--- src/rtl/wb_pkg.sv ---
// Shared types and constants for the writeback arbiter and its result FIFO.
package wb_pkg;

    // Default data width; wb_arbiter's XLEN parameter must match it because
    // the FIFO entry type below is sized from it.
    localparam int XLEN_DEFAULT = 32;

    // Register file address width (32 architectural registers).
    localparam int REG_ADDR_W = 5;

    // One buffered MUL/DIV result: destination register and value.
    typedef struct packed {
        logic [REG_ADDR_W-1:0] rd;
        logic [XLEN_DEFAULT-1:0] data;
    } wb_entry_t;

endpackage

--- src/rtl/wb_fifo.sv ---
// Small synchronous FIFO of writeback entries. DEPTH must be a power of two
// so the read/write pointers wrap naturally.
module wb_fifo
    import wb_pkg::*;
#(
    parameter int DEPTH = 2
) (
    input  logic                     clk,
    input  logic                     rst,
    input  logic                     push_i,
    input  wb_entry_t                din_i,
    input  logic                     pop_i,
    output wb_entry_t                dout_o,
    output logic                     full_o,
    output logic                     empty_o,
    output logic [$clog2(DEPTH):0]   count_o
);

    localparam int PTR_W = $clog2(DEPTH);
    localparam int CNT_W = PTR_W + 1;

    wb_entry_t        mem_q [DEPTH];
    logic [PTR_W-1:0] wr_ptr_q, wr_ptr_d;
    logic [PTR_W-1:0] rd_ptr_q, rd_ptr_d;
    logic [CNT_W-1:0] count_q, count_d;
    logic             do_push;
    logic             do_pop;

    // Overflow/underflow requests are ignored rather than corrupting state.
    assign do_push = push_i && !full_o;
    assign do_pop  = pop_i && !empty_o;

    assign full_o  = (count_q == CNT_W'(DEPTH));
    assign empty_o = (count_q == '0);
    assign count_o = count_q;
    assign dout_o  = mem_q[rd_ptr_q];

    // Next pointer and occupancy values; push and pop together keep count.
    always_comb begin
        wr_ptr_d = wr_ptr_q;
        rd_ptr_d = rd_ptr_q;
        count_d  = count_q;
        if (do_push) begin
            wr_ptr_d = wr_ptr_q + PTR_W'(1);
        end
        if (do_pop) begin
            rd_ptr_d = rd_ptr_q + PTR_W'(1);
        end
        case ({do_push, do_pop})
            2'b10:   count_d = count_q + CNT_W'(1);
            2'b01:   count_d = count_q - CNT_W'(1);
            default: count_d = count_q;
        endcase
    end

    // Control state; reset empties the FIFO.
    always_ff @(posedge clk or negedge rst) begin
        if (!rst) begin
            wr_ptr_q <= '0;
            rd_ptr_q <= '0;
            count_q  <= '0;
        end else begin
            wr_ptr_q <= wr_ptr_d;
            rd_ptr_q <= rd_ptr_d;
            count_q  <= count_d;
        end
    end

    // Storage array; contents are don't-care while the FIFO is empty.
    always_ff @(posedge clk) begin
        if (do_push) begin
            mem_q[wr_ptr_q] <= din_i;
        end
    end

endmodule

--- src/rtl/wb_arbiter.sv ---
// Writeback arbiter: merges the non-stallable pipeline result and buffered
// MUL/DIV results onto the single register file write port, tracks
// outstanding MUL/DIV destinations, and asks the pipeline for a bubble when
// the MUL/DIV head has been starved too long.
//
// Handshake: a MUL/DIV result transfers on a rising edge where md_valid and
// md_ready are both high; md_ready depends only on the registered FIFO count,
// so it never reflects a pop happening in the same cycle.
module wb_arbiter
    import wb_pkg::*;
#(
    parameter int XLEN         = XLEN_DEFAULT,
    parameter int FIFO_DEPTH   = 2,
    parameter int STARVE_LIMIT = 4
) (
    input  logic                  clk,
    input  logic                  rst,
    input  logic                  pipe_wb_en,
    input  logic [REG_ADDR_W-1:0] pipe_rd,
    input  logic [XLEN-1:0]       pipe_data,
    input  logic                  md_valid,
    output logic                  md_ready,
    input  logic [REG_ADDR_W-1:0] md_rd,
    input  logic [XLEN-1:0]       md_data,
    input  logic                  issue_en,
    input  logic [REG_ADDR_W-1:0] issue_rd,
    output logic [31:0]           busy_mask,
    output logic                  pipe_stall,
    output logic                  reg_write_en,
    output logic [REG_ADDR_W-1:0] rd_addr,
    output logic [XLEN-1:0]       rd_write_data
);

    localparam int CNT_W = $clog2(FIFO_DEPTH) + 1;
    localparam int STV_W = $clog2(STARVE_LIMIT + 1);

    logic                  pipe_eff;
    logic                  md_push;
    logic                  fifo_pop;
    logic                  fifo_full;
    logic                  fifo_empty;
    logic [CNT_W-1:0]      fifo_count;
    wb_entry_t             push_entry;
    wb_entry_t             head_entry;

    logic                  we_q, we_d;
    logic [REG_ADDR_W-1:0] addr_q, addr_d;
    logic [XLEN-1:0]       data_q, data_d;
    logic [31:0]           busy_q, busy_d;
    logic [STV_W-1:0]      starve_q, starve_d;
    logic                  stall_q, stall_d;

    // Writes to x0 are architecturally void on both sources.
    assign pipe_eff = pipe_wb_en && (pipe_rd != '0);

    // full is a decode of the registered count, so md_ready is too.
    assign md_ready   = !fifo_full;
    assign md_push    = md_valid && md_ready && (md_rd != '0);
    assign push_entry = '{rd: md_rd, data: md_data};

    // The buffered head drains only on slots the pipeline leaves free.
    assign fifo_pop = !pipe_eff && !fifo_empty;

    wb_fifo #(
        .DEPTH (FIFO_DEPTH)
    ) u_fifo (
        .clk     (clk),
        .rst     (rst),
        .push_i  (md_push),
        .din_i   (push_entry),
        .pop_i   (fifo_pop),
        .dout_o  (head_entry),
        .full_o  (fifo_full),
        .empty_o (fifo_empty),
        .count_o (fifo_count)
    );

    // Slot arbitration: pipeline first, then FIFO head; idle holds addr/data.
    always_comb begin
        we_d   = 1'b0;
        addr_d = addr_q;
        data_d = data_q;
        if (pipe_eff) begin
            we_d   = 1'b1;
            addr_d = pipe_rd;
            data_d = pipe_data;
        end else if (fifo_pop) begin
            we_d   = 1'b1;
            addr_d = head_entry.rd;
            data_d = head_entry.data;
        end
    end

    // Pending-destination scoreboard; a same-cycle set overrides the clear.
    always_comb begin
        busy_d = busy_q;
        if (fifo_pop) begin
            busy_d[head_entry.rd] = 1'b0;
        end
        if (issue_en && (issue_rd != '0)) begin
            busy_d[issue_rd] = 1'b1;
        end
        busy_d[0] = 1'b0;
    end

    // Starvation tracking and the sticky bubble request it raises.
    always_comb begin
        starve_d = starve_q;
        stall_d  = stall_q;
        if (fifo_pop || (fifo_count == '0)) begin
            starve_d = '0;
        end else if (pipe_eff && (starve_q < STV_W'(STARVE_LIMIT))) begin
            starve_d = starve_q + STV_W'(1);
        end
        if (fifo_pop) begin
            stall_d = 1'b0;
        end else if (starve_d == STV_W'(STARVE_LIMIT)) begin
            stall_d = 1'b1;
        end
    end

    // All arbiter state; reset drops every pending write and busy bit.
    always_ff @(posedge clk or negedge rst) begin
        if (!rst) begin
            we_q     <= 1'b0;
            addr_q   <= '0;
            data_q   <= '0;
            busy_q   <= '0;
            starve_q <= '0;
            stall_q  <= 1'b0;
        end else begin
            we_q     <= we_d;
            addr_q   <= addr_d;
            data_q   <= data_d;
            busy_q   <= busy_d;
            starve_q <= starve_d;
            stall_q  <= stall_d;
        end
    end

    assign reg_write_en  = we_q;
    assign rd_addr       = addr_q;
    assign rd_write_data = data_q;
    assign busy_mask     = busy_q;
    assign pipe_stall    = stall_q;

endmodule
--- config.mk ---
export PLATFORM = ihp-sg13g2
export DESIGN_NAME = wb_arbiter
export DESIGN_NICKNAME = d
export VERILOG_FILES = /design/src/rtl/wb_pkg.sv /design/src/rtl/wb_fifo.sv /design/src/rtl/wb_arbiter.sv
export SDC_FILE = /design/constraint.sdc
export NUM_CORES = 1
export LEC_CHECK = 0
export BUFFER_PORTS_ARGS = -buffer_cell sg13g2_buf_2
export CORE_MARGIN = 30
export CORE_UTILIZATION = 37
export CTS_CLUSTER_SIZE = 4
export DETAILED_ROUTE_END_ITERATION = 8
export PLACE_DENSITY = 0.64
export SETUP_SLACK_MARGIN = 0.15
export SYNTH_ARGS = -nofsm -noshare
export SYNTH_HDL_FRONTEND = slang
export SYNTH_HIERARCHICAL = 1
export SYNTH_SLANG_ARGS = --single-unit
--- constraint.sdc ---
create_clock -name clk -period 3.5 [get_ports clk]
set_input_delay 0.35 -clock clk [delete_from_list [all_inputs] [get_ports clk]]
set_output_delay 0.35 -clock clk [all_outputs]
set_load 0.03 [all_outputs]
==> results of run 1 <==
-- report_power, final --
part / total (mW) / internal, mW / switching, mW
logic: 2.31 / 1.11 / 1.20
registers: 3.71 / 3.44 / 0.272
clock network: 1.96 / 1.36 / 0.596
total: 7.98 / 5.91 / 2.07
-- placed cells by master, fill, tap and decap left out, types with 5 or more instances in the layout --
cell type and count:
a21o_1 24, a21oi_1 42, and2_1 5, buf_1 53, buf_16 16, buf_2 155
buf_8 33, dfrbpq_1 151, inv_1 17, mux2_1 113, nand2_1 46, nand2b_1 7
nand3_1 24, nand4_1 9, nor2_1 36, nor2b_1 44, o21ai_1 56, tiehi 74
-- how the worst min path moves through the flow --
stage / from / endpoint / slack (ps)
final: pipe_data[7] / rd_write_data[7]$_DFFE_PN0P_ / 140
after global routing: pipe_data[7] / rd_write_data[7]$_DFFE_PN0P_ / 80
after CTS: pipe_data[8] / rd_write_data[8]$_DFFE_PN0P_ / 90
after detailed placement: busy_mask[1]$_DFF_PN0_ / busy_mask[1]$_DFF_PN0_ / 280
after global placement: busy_mask[1]$_DFF_PN0_ / busy_mask[1]$_DFF_PN0_ / 280
after floorplan: u_fifo/wr_ptr_q$_DFFE_PN0P_ / u_fifo/wr_ptr_q$_DFFE_PN0P_ / 300
-- metrics by stage --
stage,instance area [µm²],power [mW]
global route,16300,8.39
global placement,14700,6.06
detailed placement,14700,6.09
CTS,16300,8.08
floorplan,13400,5.41
finish,16300,7.98
-- worst register-to-register path: cells and delay by family, from the launching register on --
kind | cells | stage delay, ps
multiplexers | 1 | 220
flip-flops | 1 | 190
buffers and inverters | 5 | 850
AND/OR/NAND/NOR | 3 | 530
-- area by class of cell --
type | count | area (µm²) | share of cell area
inverter | 8 | 43.5 | 0.00268
sequential | 151 | 7400 | 0.455
clock buffer | 49 | 1500 | 0.0925
tie | 75 | 544 | 0.0335
clock inverter | 9 | 49.0 | 0.00301
timing repair buffer | 208 | 1790 | 0.110
multi-input combinational | 428 | 4930 | 0.303
-- state kept, by name, indices dropped and copies added, names as in the netlist --
name / count
u_fifo/count_o: 2
pipe_stall: 1
u_fifo/wr_ptr_q: 1
rd_write_data: 32
starve_q: 3
u_fifo/rd_ptr_q: 1
rd_addr: 5
busy_mask: 31
u_fifo/mem_q: 74
reg_write_en: 1
-- cell families (layout without fill, tap and decap cells) --
group	after synthesis	in the layout
mux	113	113
simple gates	187	187
buf+inv	43	274
other cells	2	75
compound gates	127	127
flops	151	151
xor+xnor	1	1
-- layer usage --
layer | part of all wire | routed length, µm | global-route usage
Metal5 | 0 | 0 | 0
Metal4 | 0.016 | 430 | 0.00326
Metal3 | 0.46 | 12700 | 0.101
Metal2 | 0.52 | 14300 | 0.138
==> metrics.cfg, run 1 <==
[timing]
final.setup.tns_ps = 0
setup_ws_ps = 1590
fin_worst_skew_ps = 19.1
min_period_over_period = 0.546
finalHoldViolCount = 0
period_needed_ps = 1910
holdWs_ps = 136
drv_fanout = 1
slew_headroom = 0.844
setup_violations = 0
tightest_slew_ps = 390
fmax_mhz = 523
rsz0062_at_grt = false
final-max-slew-violation-count = 0

[critical_path]
ff2ff_setup_slack_ps = 1590
critPathBufInv = 5
path_common_cell = buf_1
crit_path_end_kind = flop
cp.required_ps = 3750
worst-path-max-fanout = 8
critPathArrivalTime_ps = 2160
rr_worst_depth = 9
crit_slowest_cell = buf_1
path_cells = buf_1 > nor2b_2 > inv_1 > and3_1 > inv_1 > nor3_2 > buf_1 > buf_1 > mux2_1
worstSetupPathType = reg2reg
rr_endpoint = u_fifo/mem_q[1][1]$_DFFE_PP_
cp-endpoint = u_fifo/mem_q[1][1]$_DFFE_PP_
path_depth = 9
cp-start-kind = flop
crit_family = buffers and inverters
cp-startpoint = u_fifo/count_o[0]$_DFFE_PN0P_
max_stage_delay_ps = 290
r2r-start = u_fifo/count_o[0]$_DFFE_PN0P_

[yosys]
synth_xor_area_frac = 0.00113
synthMuxAreaShare = 0.160
synth_top_cell_by_area = dfrbpq_1
netlist_instances = 624
netlist_area_um2 = 12800
ys_types = 31
synth-main-ff-cell = dfrbpq_1
synth_comb_area_leader = multiplexers
synth_top_area_share = 0.576
synth_common_cells = dfrbpq_1, mux2_1, o21ai_1, nand2_1, nor2b_1
synth_most_common_cell = dfrbpq_1
synth_area_leaders = dfrbpq_1, mux2_1, o21ai_1
synthSimpleGateAreaFrac = 0.125
synth_compound_area_frac = 0.0978
synth-seq-cells = 151
ys_seq_area_frac = 0.576
synth_warnings = 4
synth_area_per_cell_um2 = 20.6

[cts]
cts_tree = built
postCtsSetupBuffers = 0
h-tree-depth = 5
cts_buffer_depth = 3
ctsHoldBuffers = 0
clk_pin_slew_ps = 30
clock_sinks = 151
cts_resized = 0
cts_made_buffers = 49
clockRootBuffer = buf_8
clk_latency_ps = 380

[detailed_routing]
routed_wl_um = 27500
viasPerCell = 5.58
drc = 0
wl_per_cell_um = 29.6
dr.pass1.iters = 4
postRouteAntennaNets = 0
num_vias = 5177
drtIter0Drc = 225

[die]
core_area_um2 = 34400
start_util = 0.373
fp.dieH_um = 246
nWellTaps = 0
ios = 156
die_x_um = 246
core.rowCount = 49
dieArea_um2 = 60700

[pwr]
power.density_nw_per_um2 = 491
p_leak_nw = 1240
ir_drop_uv = 6600

[global_route]
grt.total_usage = 0.0595
grt_max_degree = 17
grt_first_pass_wirelength_um = 40900
grt_overflow = 0
antenna_found_initial = 0
grt_pass1_vias = 5777

[hold_path]
hold_path_class = in2reg
worst_hold_path.num_cells = 3

[cells_and_area]
syn2layout_area_growth_pct = 26.6
stdcell_count = 928
drive_gt1_frac = 0.230
nNetsFinal = 1005
fill_cells = 2020
antennaDiodeCount = 0
fin_util = 0.473

[placement]
portBuffers = 154
dp_slack_ps = 1460
hpwl_um = 21800
dp_cells = 870
place.gp.congestion = 0.531

[status]
violations = fanout limit
outcome = finished, violations left

[run]
drv_cap = 0

Note: power is estimated with default switching activity, not from simulation.
==> inputs of run 2 (changes only) <==
--- a/config.mk
+++ b/config.mk
@@ -5,12 +5,13 @@
 export SDC_FILE = /design/constraint.sdc
 export NUM_CORES = 1
 export LEC_CHECK = 0
+export ABC_AREA = 1
 export BUFFER_PORTS_ARGS = -buffer_cell sg13g2_buf_2
 export CORE_MARGIN = 30
 export CORE_UTILIZATION = 37
 export CTS_CLUSTER_SIZE = 4
 export DETAILED_ROUTE_END_ITERATION = 8
-export PLACE_DENSITY = 0.64
+export PLACE_DENSITY = 0.66
 export SETUP_SLACK_MARGIN = 0.15
 export SYNTH_ARGS = -nofsm -noshare
 export SYNTH_HDL_FRONTEND = slang
==> constraint.sdc (replaced) <==
create_clock -name clk -period 1.67 [get_ports clk]
set_input_delay 0.167 -clock clk [delete_from_list [all_inputs] [get_ports clk]]
set_output_delay 0.167 -clock clk [all_outputs]
set_load 0.03 [all_outputs]
==> metrics.cfg, run 2 <==
[yosys]
synth-main-ff-cell = dfrbpq_1
ys_types = 26  ; -16%
netlist_instances = 746  ; +20%
synth-seq-cells = 151  ; unchanged
synth_top_area_share = 0.573  ; -0.00351
synth_area_leaders = dfrbpq_1, nand2_1, o21ai_1
synth_most_common_cell = nand2_1
synth_area_per_cell_um2 = 17.3  ; -16%
ys_seq_area_frac = 0.573  ; -0.00351
synth_common_cells = nand2_1, dfrbpq_1, o21ai_1, nand4_1, inv_1
netlist_area_um2 = 12900  ; +0.62%
synth_warnings = 4  ; unchanged
synth_top_cell_by_area = dfrbpq_1

[cells_and_area]
drive_gt1_frac = 0.201  ; -0.0283
syn2layout_area_growth_pct = 36.5
antennaDiodeCount = 0  ; unchanged
layout_common_cells = nand2_1, buf_2, dfrbpq_1
top_register = u_fifo/mem_q
largest_reg_flops = 74  ; unchanged
nNetsFinal = 1215  ; +21%
stdcell_count = 1138  ; +23%
final_common_cell = nand2_1

[die]
die_x_um = 247  ; +0.24%
fp.dieH_um = 247  ; +0.24%
dieArea_um2 = 60900  ; +0.47%
start_util = 0.375  ; +0.00135
core_area_um2 = 34500  ; +0.26%
ios = 156  ; unchanged
core.rowCount = 49  ; unchanged
nWellTaps = 0  ; unchanged

[hold_path]
hold-path-endpoint = rd_write_data[0]$_DFFE_PN0P_
min_from = pipe_data[0]
hold_path_class = in2reg
worst_hold_path.num_cells = 3  ; unchanged

[run]
drv_cap = 0  ; unchanged

[detailed_routing]
routed_wl_um = 32100  ; +17%
drc = 0  ; unchanged
viasPerCell = 5.65  ; +1.3%
dr.pass1.iters = 4  ; unchanged
wl_metal3_um = 14400  ; +13%
wl_metal2_um = 17300  ; +21%
drtIter0Drc = 288  ; +28%
routed-wl-metal4_um = 485  ; +13%
wl_per_cell_um = 28.2  ; -4.6%
num_vias = 6434  ; +24%
postRouteAntennaNets = 0  ; unchanged
highest_layer = Metal4

[global_route]
grt_first_pass_wirelength_um = 47900  ; +17%
grt.total_usage = 0.0689  ; +0.00939
grt_max_degree = 17  ; unchanged
grt_pass1_vias = 6745  ; +17%
grt_overflow = 0  ; unchanged
antenna_found_initial = 0  ; unchanged

[cts]
clockRootBuffer = buf_8
h-tree-depth = 5  ; unchanged
clk_pin_slew_ps = 30  ; about the same
cts_made_buffers = 49  ; unchanged
clk_latency_ps = 370  ; about the same
clock_sinks = 151  ; unchanged
cts_buffer_depth = 3  ; unchanged
cts_tree = built

[critical_path]
r2r-start = u_fifo/rd_ptr_q$_DFFE_PN0P_
critPathBufInv = 3  ; -2
path_cells = dlygate4sd3_1 > buf_2 > nor2_2 > nand2_2 > nor2b_2 > nor2b_2 > nor2_2 > buf_1 > nand2b_1 > o21ai_1 > o21ai_1
critPathArrivalTime_ps = 1610  ; -550 ps
crit_family = buffers and inverters
cp-start-kind = input port
crit_path_end_kind = flop
path_depth = 11  ; +2
rr_worst_depth = 6  ; -3
max_stage_delay_ps = 360  ; +70 ps
crit_slowest_cell = dlygate4sd3_1
worst-path-max-fanout = 8  ; unchanged
worstSetupPathType = in2reg
cp.required_ps = 1910  ; -1840 ps
ff2ff_setup_slack_ps = 320  ; -1270 ps
rr_endpoint = rd_write_data[8]$_DFFE_PN0P_

[timing]
tightest_slew_ps = 310  ; -79.8 ps
period_needed_ps = 1370
fmax_mhz = 730
setup_violations = 0  ; unchanged
final-max-slew-violation-count = 0  ; unchanged
finalHoldViolCount = 0  ; unchanged
fin_worst_skew_ps = 7.05  ; -12.1 ps
final.setup.tns_ps = 0  ; unchanged
slew_headroom = 0.876  ; +0.0318
holdWs_ps = 16.9  ; -120 ps
min_period_over_period = 0.820
rsz0062_at_grt = false
drv_fanout = 1  ; unchanged

[pwr]
p_leak_nw = 1170  ; -5.0%
ir_drop_uv = 12900  ; +95%
total_power_mw = 16.4  ; +110%
power.density_nw_per_um2 = 931  ; +90%

[placement]
hpwl_um = 24800  ; +14%
portBuffers = 154  ; unchanged
dp_cells = 1011  ; +16%
place.gp.congestion = 0.514  ; -3.2%

[status]
outcome = finished, violations left
violations = fanout limit

[run 2: area by class of cell]
| cell class | instances | area (µm²) |
|---|---|---|
| Timing Repair Buffer | 313 | 3190 |
| Tie cell | 75 | 544 |
| Fill cell | 1977 | 16900 |
| Multi-Input combinational cell | 481 | 4630 |
| Inverter | 60 | 330 |
| Clock buffer | 49 | 1500 |
| Sequential cell | 151 | 7400 |
| Clock inverter | 9 | 49.0 |
[run 2: how the worst max path moves through the flow]
stage / startpoint / slack (ps) / to
global placement: pipe_rd[2] / 300 / busy_mask[3]$_DFF_PN0_
detailed placement: u_fifo/count_o[0]$_DFFE_PN0P_ / 230 / u_fifo/mem_q[0][15]$_DFFE_PP_
CTS: u_fifo/rd_ptr_q$_DFFE_PN0P_ / 230 / rd_write_data[4]$_DFFE_PN0P_
finish: pipe_rd[0] / 300 / busy_mask[3]$_DFF_PN0_
floorplan: u_fifo/rd_ptr_q$_DFFE_PN0P_ / 380 / busy_mask[19]$_DFF_PN0_
global route: pipe_rd[0] / 170 / busy_mask[12]$_DFF_PN0_
[run 2: what timing repair did]
action / CTS / global route
setup buffers: 0 / 1
setup endpoints to repair: 0 / 42
endpoints found under the hold margin: 91 / 5
hold buffers: 64 / 4
gates resized for setup: 0 / 3
[run 2: per-layer routing]
layer   GRT usage  up-vias
Metal1          -     3379
Metal2      0.170     2969
Metal3      0.111       86
Metal4          0        0
Metal5          0        -
[run 2: kinds of logic after synthesis]
| logic type | count (synthesis) | synth area share |
|---|---|---|
| compound gates | 133 | 0.0979 |
| xor+xnor | 2 | 0.00225 |
| buf+inv | 112 | 0.0687 |
| flops | 151 | 0.573 |
| mux | 37 | 0.0520 |
| other cells | 2 | 0.00112 |
| simple gates | 309 | 0.205 |
[run 2: metrics by stage]
stage / cell area, µm² / util / setup slack (ps)
2_1_floorplan: 13500 / - / 381
3_3_place_gp: 15000 / 0.433 / 295
3_5_place_dp: 15000 / 0.433 / 232
4_1_cts: 17600 / 0.509 / 226
5_1_grt: 17600 / 0.511 / 174
6_report: 17600 / 0.511 / 300
[run 2: worst register-to-register path, delay by kind of cell, from the launching register on]
family / cells / stage delay [ps]
AOI/OAI and AO/OA: 2 / 180
buffers and inverters: 3 / 590
muxes: 1 / 190
DFF: 1 / 280
[run 2: power breakdown]
part | total, mW | internal, mW | switching, mW
Clock | 4.11 | 2.85 | 1.26
Combinational | 4.63 | 1.74 | 2.89
Sequential | 7.67 | 7.12 | 0.550
Total | 16.4 | 11.7 | 4.69
==> inputs of run 3 (changes only) <==
==> constraint.sdc (replaced) <==
create_clock -name clk -period 1.2 [get_ports clk]
set_input_delay 0.12 -clock clk [delete_from_list [all_inputs] [get_ports clk]]
set_output_delay 0.12 -clock clk [all_outputs]
set_load 0.03 [all_outputs]
==> metrics.cfg, run 3 (same netlist as run 2, synthesis figures left out) <==
[critical_path]
worstSetupPathType = reg2reg
cp.required_ps = 1420  ; -490 ps
crit_path_end_kind = flop
critPathArrivalTime_ps = 1390  ; -220 ps
cp-start-kind = flop
worst-path-max-fanout = 3  ; -5

[global_route]
antenna_found_initial = 0  ; unchanged
grt_first_pass_wirelength_um = 49900  ; +4.2%
grt.metal3_usage = 0.115  ; +0.00334
grt-busiest-layer = Metal2
grt_overflow = 0  ; unchanged
grt_max_degree = 17  ; unchanged
use_metal4 = 0.000564  ; +0.000564
metal2_usage = 0.178  ; +0.00817
grt_pass1_vias = 7010  ; +3.9%
grt.total_usage = 0.0718  ; +0.00287

[placement]
dp_slack_ps = -32.5  ; -265 ps
place.gp.congestion = 0.539  ; +4.8%
hpwl_um = 25100  ; +1.2%
portBuffers = 154  ; unchanged

[die]
start_util = 0.375  ; unchanged
die_x_um = 247  ; unchanged
core_area_um2 = 34500  ; unchanged
fp.dieH_um = 247  ; unchanged
ios = 156  ; unchanged
dieArea_um2 = 60900  ; unchanged
core.rowCount = 49  ; unchanged
nWellTaps = 0  ; unchanged

[cells_and_area]
syn2layout_area_growth_pct = 52.4
drive_gt1_frac = 0.321  ; +0.120
antennaDiodeCount = 0  ; unchanged
fill_cells = 1784  ; -9.8%
largest_reg_flops = 74  ; unchanged
layout_common_cells = buf_2, dfrbpq_1, nand2_1
final_common_cell = buf_2
top_register = u_fifo/mem_q
nNetsFinal = 1285  ; +5.8%

[detailed_routing]
drc = 0  ; unchanged
viasPerCell = 5.59  ; -1.1%
drtIter0Drc = 372  ; +29%
routed_wl_um = 33600  ; +4.5%
wl_per_cell_um = 27.8  ; -1.5%
num_vias = 6752  ; +4.9%
postRouteAntennaNets = 0  ; unchanged
dr.pass1.iters = 5  ; +1

[timing]
fmax_mhz = 860
rsz0062_at_grt = true
holdWs_ps = 36.5  ; +19.7 ps
final.setup.tns_ps = 0  ; unchanged
fin_worst_skew_ps = 5.50  ; -1.55 ps
tightest_slew_ps = 315  ; +4.52 ps
final-max-slew-violation-count = 0  ; unchanged
setup_ws_ps = 37.3  ; -263 ps
min_period_over_period = 0.969
drv_fanout = 1  ; unchanged
period_needed_ps = 1160
slew_headroom = 0.874  ; -0.00180
finalHoldViolCount = 0  ; unchanged
setup_violations = 0  ; unchanged

[hold_path]
hold_path_class = in2reg

[cts]
cts_buffer_depth = 3  ; unchanged
clk_latency_ps = 370  ; about the same
clk_pin_slew_ps = 20  ; about the same
clock_sinks = 151  ; unchanged
clockRootBuffer = buf_8
cts_made_buffers = 49  ; unchanged
h-tree-depth = 5  ; unchanged
cts_tree = built

[pwr]
power.density_nw_per_um2 = 1270  ; +36%
ir_drop_uv = 29100  ; +130%
p_leak_nw = 1110  ; -5.6%

[run]
drv_cap = 0  ; unchanged

[status]
outcome = finished, violations left
violations = fanout limit

run 3: cell count changes in the layout (fill, tap and decap cells not counted), moves of 7 or more:
cell	before	now
nand2_2	5	72
nand2_1	176	109
buf_8	33	62
buf_1	83	71
dlygate4sd3_1	68	79
buf_2	161	175
buf_4	1	16
inv_1	67	60
buf_16	16	29
run 3: path summary, 6_finish.rpt:
check / from / to / slack (ps) / cells past startpoint
max: u_fifo/count_o[0]$_DFFE_PN0P_ / u_fifo/count_o[1]$_DFFE_PN0P_ / 40 / 13
min: issue_rd[3] / busy_mask[11]$_DFF_PN0_ / 40 / 3
max reg2reg: u_fifo/count_o[0]$_DFFE_PN0P_ / u_fifo/count_o[1]$_DFFE_PN0P_ / 40 / 13
min reg2reg: u_fifo/mem_q[0][27]$_DFFE_PP_ / u_fifo/mem_q[0][27]$_DFFE_PP_ / 280 / 2
max in group asynchronous: rst / rd_write_data[24]$_DFFE_PN0P_ / 560 / 4
min in group asynchronous: rst / rd_write_data[21]$_DFFE_PN0P_ / 210 / 2
run 3: what timing repair did:
item / in CTS / in global routing
setup endpoints to repair: 136 / 142
hold endpoints to repair: 112 / 0
resized for setup: 104 / 88
hold buffers: 79 / 0
setup buffers: 25 / 13
pin swaps: 13 / 16
run 3: cell type report:
class	instances	area [µm²]	area share
Multi-Input combinational cell	481	4920	0.250
Tie cell	75	544	0.0277
Timing Repair Buffer	383	4900	0.249
Inverter	60	368	0.0187
Sequential cell	151	7400	0.376
Clock buffer	49	1500	0.0764
Clock inverter	9	49.0	0.00249
run 3: metal layers:
metal	share of wire	wire (µm)
Metal5	0	0
Metal4	0.029	985
Metal3	0.44	14700
Metal2	0.53	17900
run 3: critical path: stages, from the launching register on:
cell	delay [ps]
dfrbpq_2	190
inv_2	40
buf_1	70
buf_2	70
buf_1	60
buf_1	70
buf_2	80
buf_2	80
buf_1	70
buf_1	60
buf_2	70
a21oi_2	70
nand2_2	50
o21ai_1	50
run 3: report_power, final:
| part | total [mW] | internal, mW | switching (mW) |
|---|---|---|---|
| Clock | 5.72 | 3.97 | 1.75 |
| Sequential | 10.8 | 9.93 | 0.853 |
| Combinational | 8.44 | 3.94 | 4.50 |
| Total | 24.9 | 17.8 | 7.11 |
run 3: metrics by stage:
stage	instance area [µm²]	cells	power [mW]	util
final	19700	1208	24.9	0.571
after global routing	19700	1208	26.1	0.571
after detailed placement	15400	1033	17.5	0.446
after CTS	19000	1195	24.3	0.552
after floorplan	13600	819	15.1	-
after global placement	15400	1032	17.3	0.445
